===== src/rtl/tff_ctrl_pkg.sv =====
// tff_ctrl_pkg: shared types and constants for the T-flip-flop counter
// controller.
//   state_t : controller FSM state (IDLE / RUN / DONE)
//   t_op_e  : selects which toggle vector the controller drives this cycle
//   DIR_UP / DIR_DOWN : encoding of the dir input
package tff_ctrl_pkg;

  typedef enum logic [1:0] {
    IDLE = 2'b00,
    RUN  = 2'b01,
    DONE = 2'b10
  } state_t;

  typedef enum logic [1:0] {
    OP_HOLD = 2'b00,  // t = 0, bank keeps its value
    OP_STEP = 2'b01,  // t = ripple-carry (up) or ripple-borrow (down)
    OP_LOAD = 2'b10   // t = count ^ start value, bank jumps to start value
  } t_op_e;

  localparam logic DIR_UP   = 1'b0;
  localparam logic DIR_DOWN = 1'b1;

endpackage


===== src/rtl/tff_bit.sv =====
// tff_bit: a single T-type flip-flop.
//   clk  : clock, state changes on the falling edge
//   rs_n : synchronous active-low clear
//   t    : toggle enable; q flips when t=1
//   q    : stored bit
module tff_bit (
  input  logic clk,
  input  logic rs_n,
  input  logic t,
  output logic q
);

  logic q_q;
  logic q_d;

  always_comb begin
    q_d = q_q ^ t;
  end

  always_ff @(negedge clk) begin
    if (!rs_n) begin
      q_q <= 1'b0;
    end else begin
      q_q <= q_d;
    end
  end

  assign q = q_q;

endmodule


===== src/rtl/tff_count_ctrl.sv =====
// tff_count_ctrl: sequencing controller for a bank of WIDTH T flip-flops
// forming a modulo-N up/down counter. The controller only produces the
// per-bit toggle vector; the count itself lives in the tff_bit cells.
//   clk     : clock, all state updates on the falling edge
//   rs_n    : synchronous active-low reset
//   start   : begin / restart a run (wins over stop)
//   stop    : abort a run without done
//   dir     : 0 = up, 1 = down (latched at start)
//   cont    : 1 = continuous wrap, 0 = one-shot (latched at start)
//   mod_val : modulus N, 0 encodes 2^WIDTH (latched at start)
//   count   : flip-flop bank contents
//   busy    : state is RUN
//   done    : one-cycle pulse after a one-shot run completes
//   wrap    : one-cycle pulse coincident with a continuous-mode reload
module tff_count_ctrl
  import tff_ctrl_pkg::*;
#(
  parameter int WIDTH = 4
) (
  input  logic             clk,
  input  logic             rs_n,
  input  logic             start,
  input  logic             stop,
  input  logic             dir,
  input  logic             cont,
  input  logic [WIDTH-1:0] mod_val,
  output logic [WIDTH-1:0] count,
  output logic             busy,
  output logic             done,
  output logic             wrap
);

  localparam logic [WIDTH-1:0] ONE  = {{(WIDTH-1){1'b0}}, 1'b1};
  localparam logic [WIDTH-1:0] ZERO = '0;

  state_t           state_q, state_d;
  logic             dir_q, dir_d;
  logic             cont_q, cont_d;
  logic [WIDTH-1:0] mod_q, mod_d;
  logic             wrap_q, wrap_d;

  t_op_e            op;
  logic             load_dir;
  logic [WIDTH-1:0] load_mod;
  logic [WIDTH-1:0] load_val;
  logic [WIDTH-1:0] term_val;
  logic             at_term;
  logic [WIDTH-1:0] t_up;
  logic [WIDTH-1:0] t_down;
  logic [WIDTH-1:0] t;

  // Ripple carry / borrow prefixes: bit i toggles when every lower bit is
  // 1 (counting up) or 0 (counting down).
  assign t_up[0]   = 1'b1;
  assign t_down[0] = 1'b1;
  for (genvar gi = 1; gi < WIDTH; gi++) begin : g_prefix
    assign t_up[gi]   = t_up[gi-1] & count[gi-1];
    assign t_down[gi] = t_down[gi-1] & ~count[gi-1];
  end

  // N-1 with WIDTH-bit wraparound, so mod 0 (N = 2^WIDTH) yields all ones.
  assign load_val = (load_dir == DIR_DOWN) ? (load_mod - ONE) : ZERO;
  assign term_val = (dir_q == DIR_DOWN) ? ZERO : (mod_q - ONE);
  assign at_term  = (count == term_val);

  always_comb begin
    state_d  = state_q;
    dir_d    = dir_q;
    cont_d   = cont_q;
    mod_d    = mod_q;
    wrap_d   = 1'b0;
    op       = OP_HOLD;
    // A continuous reload uses the latched config; a fresh start uses the
    // live inputs so the load lands on the same edge as the latch.
    load_dir = dir_q;
    load_mod = mod_q;

    if (start) begin
      dir_d    = dir;
      cont_d   = cont;
      mod_d    = mod_val;
      load_dir = dir;
      load_mod = mod_val;
    end

    case (state_q)
      IDLE: begin
        if (start) begin
          op      = OP_LOAD;
          state_d = RUN;
        end
      end
      RUN: begin
        if (start) begin
          op = OP_LOAD;
        end else if (stop) begin
          state_d = IDLE;
        end else if (at_term) begin
          if (cont_q) begin
            op     = OP_LOAD;
            wrap_d = 1'b1;
          end else begin
            state_d = DONE;
          end
        end else begin
          op = OP_STEP;
        end
      end
      DONE: begin
        if (start) begin
          op      = OP_LOAD;
          state_d = RUN;
        end else begin
          state_d = IDLE;
        end
      end
      default: begin
        state_d = IDLE;
      end
    endcase
  end

  always_comb begin
    t = ZERO;
    case (op)
      OP_STEP: t = (dir_q == DIR_DOWN) ? t_down : t_up;
      OP_LOAD: t = count ^ load_val;
      default: t = ZERO;
    endcase
  end

  always_ff @(negedge clk) begin
    if (!rs_n) begin
      state_q <= IDLE;
      dir_q   <= 1'b0;
      cont_q  <= 1'b0;
      mod_q   <= ZERO;
      wrap_q  <= 1'b0;
    end else begin
      state_q <= state_d;
      dir_q   <= dir_d;
      cont_q  <= cont_d;
      mod_q   <= mod_d;
      wrap_q  <= wrap_d;
    end
  end

  for (genvar gi = 0; gi < WIDTH; gi++) begin : g_bank
    tff_bit u_bit (
      .clk  (clk),
      .rs_n (rs_n),
      .t    (t[gi]),
      .q    (count[gi])
    );
  end

  assign busy = (state_q == RUN);
  assign done = (state_q == DONE);
  assign wrap = wrap_q;

endmodule


===== config.mk =====
export PLATFORM = ihp-sg13g2
export DESIGN_NAME = tff_count_ctrl
export DESIGN_NICKNAME = d
export VERILOG_FILES = /design/src/rtl/tff_ctrl_pkg.sv /design/src/rtl/tff_bit.sv /design/src/rtl/tff_count_ctrl.sv
export SDC_FILE = /design/constraint.sdc
export NUM_CORES = 1
export LEC_CHECK = 0
export ABC_AREA = 1
export BUFFER_PORTS_ARGS = -buffer_cell sg13g2_buf_4
export CAP_MARGIN = 15
export CORE_AREA = 22 22 85 88
export CTS_CLUSTER_DIAMETER = 200
export DETAILED_ROUTE_END_ITERATION = 10
export DIE_AREA = 0 0 107 110
export PLACE_DENSITY = 0.66
export SYNTH_ARGS = -nofsm -noshare
export SYNTH_HDL_FRONTEND = slang
export SYNTH_SLANG_ARGS = --single-unit

===== constraint.sdc =====
create_clock -name clk -period 1.1 [get_ports clk]
set_input_delay 0.33 -clock clk [delete_from_list [all_inputs] [get_ports clk]]
set_output_delay 0.33 -clock clk [all_outputs]
set_load 0.02 [all_outputs]

Word level (Yosys, flattened, before mapping)

Cells that the tools add are included.

Logic and storage cells: 59
Input port bits: 10
Output and inout port bits: 7
Flip-flop bits (word level): 13

Reductions and logical operators: 4
Equality and inequality tests: 9
Mux-type cells: 20
Bitwise logic cells: 15
Add/subtract/negate cells: 2

Operators by type and width:

| operator                                                               | count |
|---|---|
| 2-bit two-way mux                                                      | 10 |
| 4-bit two-way mux                                                      | 4 |
| 4-bit one-hot mux with 2 select lines                                  | 1 |
| 4-bit by 1-bit subtractor with 4-bit output (second input constant)    | 2 |
| 1-bit NOT                                                              | 6 |
| 2-bit one-hot mux with 3 select lines                                  | 1 |
| 5-bit OR reduction                                                     | 1 |
| 1-bit AND                                                              | 4 |
| 2-bit by 1-bit equality test with 1-bit output (second input constant) | 2 |
| 2-bit equality test (second input constant)                            | 2 |
| 4-bit equality test                                                    | 1 |
| 2-bit != test (second input constant)                                  | 2 |
| 2-bit one-hot mux with 2 select lines                                  | 1 |
| 4-bit AND reduction                                                    | 1 |
| 1-bit bitwise XOR                                                      | 4 |
| 4-bit bitwise XOR                                                      | 1 |
| 1-bit two-way mux                                                      | 3 |
| 3-bit by 2-bit != test with 1-bit output (second input constant)       | 1 |
| 3-bit != test (second input constant)                                  | 1 |
| 2-bit logical NOT                                                      | 1 |
| 2-bit OR reduction                                                     | 1 |

Depth between registers and ports, before layout

Gate-level depths: netlist (run 1).

Depth in word-level cells: 10
Gate-level depth with buffers: 13
Mapped depth without buffers: 13

Modules after synthesis

A second synthesis (run 1) with hierarchy kept.

Cells, all modules: 143
Area, all modules: 1,818.0 sq um

By module, submodules not included:

| module         | instances | cells an instance | area an instance (sq um) |
|---|---|---|---|
| tff_count_ctrl | 1         | 115               | 1,411.6 |
| tff_bit        | 4         | 7                 | 101.6 |

==> impl_metrics.yaml, run 1 <==
floorplan:
  die_h_um: 110
  ios: 17
  die-width_um: 107
  nWellTaps: 0
  std_cell_rows: 17
  die_area_um2: 11800
  start_util_pct: 41.4
  core_area_um2: 4040
critical_path:
  crit_chain: "buf_16 -> nand2_2 -> o21ai_1 -> nor2_2 -> nand2_2 -> and2_1 -> nor3_2 -> nand3_1 -> nand2_1 -> nor2b_1 -> nor2_1"
  cpPeakStageDelay_ns: 0.10
  arrival_ns: 1.08
  start_kind: "primary input"
  crit_required_ns: 0.65
  crit_type: "in -> reg"
  crit_top_cell: "nand2_2"
  crit_buf_inv: 1
  crit_path_end_kind: "flip-flop"
  cp_top_family: "simple AND/OR/NAND/NOR gates"
  crit_path_max_fanout: 7
  slowest_stage: "nor2_2"
synthesis:
  ys_seq_area_share_pct: 38.1
  syn_inst: 133
  synth_cell_type_count: 23
  syn-cell-area_um2: 1670
  synth-seq-cells: 13
  yosysWarnings: 1
  syn_area_per_cell_um2: 12.6
clock_network:
  cts_buffer_depth: 2
  cts_sinks: 13
  clk_pin_slew_worst_paths_ns: 0.03
  cts_root_buffer: "buf_2"
  cts_made_buffers: 3
  cts_tree: "built"
  worstSkewPairLatency_ns: 0.22
  postCtsHoldBufs: 0
  ctsHtreeMaxLevel: 1
timing:
  timing_hold_violations_final: 0
  drv_fanout: 0
  setup_ws_ns: -0.424
  max_slew_margin_pct: 91.2
  worst_pin_slew_ns: 0.222
  finalSetupViolCount: 20
  skew_ns: 0.00822
  finalMaxSlewViolations: 0
  rsz0062_at_grt: "true"
global_route:
  grt_use_total_pct: 4.76
  gr-total-overflow: 0
  antenna_found_initial: 0
  grt_pass1_wl_um: 6010
  grt_max_degree: 8
  grt_pass1_vias: 999
pwr:
  pwr_density_cell_nw_per_um2: 455
  power_leakage_nw: 104
  vdd_drop_max_v: 0.00393
layout:
  area_growth_pct: 63.0
  final_common_cell: "buf_1"
  drive_gt1_share_pct: 36.2
  nets: 229
  fin_area_um2: 2730
  diodes: 0
  stdcell_count: 218
  num-fill-cells: 217
  final_cell_mix: "buf_1, inv_1, nand2_1, nand2_2, tiehi"
outcome:
  failed_checks: "setup timing"
  outcome: "finished, violations left"
detailed_routing:
  wl_metal3_um: 1400
  dr.pass1.iters: 4
  ant_nets: 0
  num_vias: 1042
  wl_metal4_um: 79
  wl_um: 3850
  routedWlPerCell_um: 17.7
  drc: 0
  drt_iter0_markers: 57
  via_per_inst: 4.78
  wl_metal2_um: 2380
worst_hold_path:
  hold_path_class: "reg -> reg"
place:
  place_inst: 191
  gp_congestion: 0.464
  post_dp_cell_area_um2: 2230
  port_buffers: 16
  dp_hpwl_um: 2770
job:
  maxCapViolations: 0
## metal layers
metal   track usage (%)  vias up  share of wire (%)
Metal5                0        -                  0
Metal4                0        0                2.0
Metal3             6.27       15                 36
Metal2             13.6      443                 62
Metal1                -      584                  -
## registers in the layout (all words and copies together) (netlist names)
register,count
cont_q,1
dir_q,1
g_bank.u_bit.q,4
mod_q,4
state_q,2
wrap,1
## worst min-delay path: stages, from the launching register on
cell	delay, ns
dfrbpq_1	0.19
nand2_2	0.05
nor4_2	0.03
## layout make-up
class | count | area, µm² | area share (%)
multi-input cells | 99 | 991 | 36.3
clock buffers | 3 | 27.2 | 0.998
tie cells | 13 | 94.3 | 3.46
repair buffers | 62 | 780 | 28.6
clock inverters | 14 | 76.2 | 2.79
inverters | 14 | 107 | 3.93
flip-flops and latches | 13 | 651 | 23.9
## cells by family after synthesis
kind of cell    synth area share (%)
compound gates                  8.13
flops                           38.1
buf+inv                         8.79
other cells                    0.434
xor+xnor                        3.47
simple gates                    41.1
## Yosys cell counts
library cell | instances | area (µm²)
or2_2 | 1 | 10.9
a21oi_1 | 6 | 54.4
inv_4 | 1 | 10.9
nand3_1 | 11 | 99.8
nor2_1 | 13 | 94.3
nand2b_1 | 5 | 45.4
xnor2_1 | 3 | 43.5
o21ai_1 | 9 | 81.6
nor2_2 | 2 | 21.8
buf_8 | 1 | 23.6
and2_1 | 3 | 27.2
inv_1 | 10 | 54.4
nor2b_2 | 3 | 38.1
xor2_1 | 1 | 14.5
nor4_1 | 2 | 21.8
nor2b_1 | 5 | 45.4
buf_1 | 4 | 29.0
nand2_1 | 25 | 181
inv_2 | 4 | 29.0
nand2_2 | 6 | 65.3
dfrbpq_1 | 13 | 637
tiehi | 1 | 7.26
nor3_1 | 4 | 36.3
## power by group
part	internal [mW]	switching [mW]	total, mW
sequential	0.671	0.0121	0.683
clock	0.0940	0.172	0.267
combinational	0.151	0.139	0.290
total	0.916	0.324	1.24
## through the flow
step / utilization [%] / TNS [ns] / hold slack, ns / power (mW) / worst slack, ns
2_1_floorplan: - / -4.34 / 0.278 / 0.887 / -0.560
3_5_place_dp: 55.1 / -6.50 / 0.300 / 0.959 / -0.661
5_1_grt: 67.5 / -5.43 / 0.325 / 1.30 / -0.479
3_3_place_gp: 55.1 / -6.22 / 0.295 / 0.955 / -0.601
4_1_cts: 66.5 / -4.66 / 0.305 / 1.23 / -0.409
6_report: 67.5 / -4.81 / 0.307 / 1.24 / -0.424
## worst paths after layout
| path | cells past startpoint | startpoint | to | slack, ns |
|---|---|---|---|---|
| setup / recovery | 11 | start | g_bank[3].u_bit.q | -0.42 |
| hold / removal | 2 | cont_q | wrap | 0.31 |
| setup reg to reg | 11 | mod_q[0] | g_bank[1].u_bit.q | -0.20 |
| hold reg to reg | 2 | cont_q | wrap | 0.31 |
## what timing repair did
| item | CTS | global route |
|---|---|---|
| endpoints found under the setup margin | 20 | 20 |
| setup buffers | 8 | 7 |
| gates resized for setup | 41 | 9 |
| pin swaps | 16 | 14 |
No activity file was read; power rests on OpenSTA's default activity.
==> inputs of run 2 (changes only) <==
Settings changed: CTS_BUF_LIST set to sg13g2_buf_16.
==> impl_metrics.yaml, run 2 (synthesized netlist as in run 1, its figures left out) <==
layout:
  nets: 234
  diodes: 0
  area_growth_pct: 68.9
  fin_area_um2: 2830
  final_common_cell: "buf_1"
  final_cell_mix: "buf_1, inv_1, nand2_1, tiehi, nand2_2"
  drive_gt1_share_pct: 34.1
floorplan:
  die_h_um: 110
  die_area_um2: 11800
  ios: 17
  core_area_um2: 4040
  nWellTaps: 0
  die-width_um: 107
  std_cell_rows: 17
  start_util_pct: 41.4
critical_path:
  crit_path_max_fanout: 8
  crit_required_ns: 0.60
  arrival_ns: 1.12
  r2r_cells: 12
  r2r_setup_slack_ns: -0.20
  crit_path_end_kind: "flip-flop"
  crit_type: "in -> reg"
  crit_path_end: "g_bank[3].u_bit.q"
  start_kind: "primary input"
  r2r_end: "g_bank[2].u_bit.q"
  cp-startpoint: "start"
  r2r-start: "g_bank[0].u_bit.q"
detailed_routing:
  num_vias: 1081
  ant_nets: 0
  routedWlPerCell_um: 18.4
  wl_metal4_um: 61
  wl_metal3_um: 1480
  wl_um: 4110
  via_per_inst: 4.85
  drt_iter0_markers: 90
  drc: 0
  wl_metal2_um: 2570
  dr.pass1.iters: 4
clock_network:
  cts_made_buffers: 3
  cts_root_buffer: "buf_16"
  cts_tree: "built"
  ctsHtreeMaxLevel: 1
  clk_pin_slew_worst_paths_ns: 0.03
  cts_sinks: 13
  cts_buffer_depth: 2
  worstSkewPairLatency_ns: 0.17
pwr:
  power_leakage_nw: 98.2
  pwr_density_cell_nw_per_um2: 579
  vdd_drop_max_v: 0.00603
worst_hold_path:
  min-delay-start: "cont_q"
  hold_path_class: "reg -> reg"
place:
  post-place-ws_ns: -0.661
  post_dp_cell_area_um2: 2230
  gp_congestion: 0.464
  port_buffers: 16
  dp_hpwl_um: 2770
global_route:
  antenna_found_initial: 0
  grt_max_degree: 9
  grt_use_total_pct: 4.89
  grt_pass1_vias: 982
  grt_pass1_wl_um: 6070
  gr-total-overflow: 0
  grt_use_metal3_pct: 6.21
  busiest_layer: "Metal2"
  grtUsagemetal4_pct: 0
  use_metal2_pct: 14.3
timing:
  rsz0062_at_grt: "true"
  finalSetupViolCount: 20
  timing_hold_violations_final: 0
  skew_ns: 0.00913
  setup_ws_ns: -0.521
  max_slew_margin_pct: 92.6
  finalMaxSlewViolations: 0
  worst_pin_slew_ns: 0.184
  drv_fanout: 0
job:
  maxCapViolations: 0
outcome:
  failed_checks: "setup timing"
  outcome: "finished, violations left"
## run 2: worst min-delay path by stage
| stage | to | slack (ns) | cells after the start |
|---|---|---|---|
| 2_1_floorplan | wrap | 0.28 | 2 |
| 3_3_place_gp | wrap | 0.30 | 2 |
| 3_5_place_dp | wrap | 0.30 | 2 |
| 4_1_cts | wrap | 0.30 | 2 |
| 5_1_grt | wrap | 0.33 | 2 |
| 6_report | wrap | 0.31 | 2 |
## run 2: final cells by class
cell class / instances / area, µm²
repair buffers: 67 / 791
clock inverters: 14 / 76.2
tie cells: 13 / 94.3
fillers: 213 / 1220
clock buffers: 3 / 136
multi-input cells: 99 / 971
flip-flops and latches: 13 / 651
inverters: 14 / 105
## run 2: worst max-delay path, stage by stage
cell and delay, ns:
buf_16 0.06, nand2_2 0.03, o21ai_1 0.10, nor2_2 0.10
nand2_2 0.08, and2_1 0.09, nor3_2 0.08, nand3_1 0.11
nand2_1 0.05, nor2b_1 0.03, nor2_1 0.05
## run 2: per-layer routing
metal   share of wire (%)  vias up
Metal1                  -      594
Metal2                 63      473
Metal3                 36       14
Metal4                1.5        0
Metal5                  0        -
## run 2: through the flow
stage | TNS [ns] | util (%) | power, mW | hold slack [ns] | cells
global route | -6.08 | 69.9 | 1.70 | 0.326 | 223
finish | -5.50 | 69.9 | 1.64 | 0.310 | 223
floorplan | -4.34 | - | 0.887 | 0.278 | 145
detailed placement | -6.50 | 55.1 | 0.959 | 0.300 | 191
global placement | -6.22 | 55.1 | 0.955 | 0.295 | 191
CTS | -4.72 | 65.8 | 1.59 | 0.304 | 212
## run 2: power breakdown
part	switching, mW	internal (mW)
clock network	0.217	0.438
registers	0.0120	0.673
logic	0.143	0.153
## run 2: what timing repair did
| action | 4_1_cts | 5_1_grt |
|---|---|---|
| pin swaps | 9 | 12 |
| endpoints found under the setup margin | 20 | 20 |
| setup buffers | 5 | 13 |
| hold buffers | 0 | 0 |
| resized for setup | 25 | 17 |
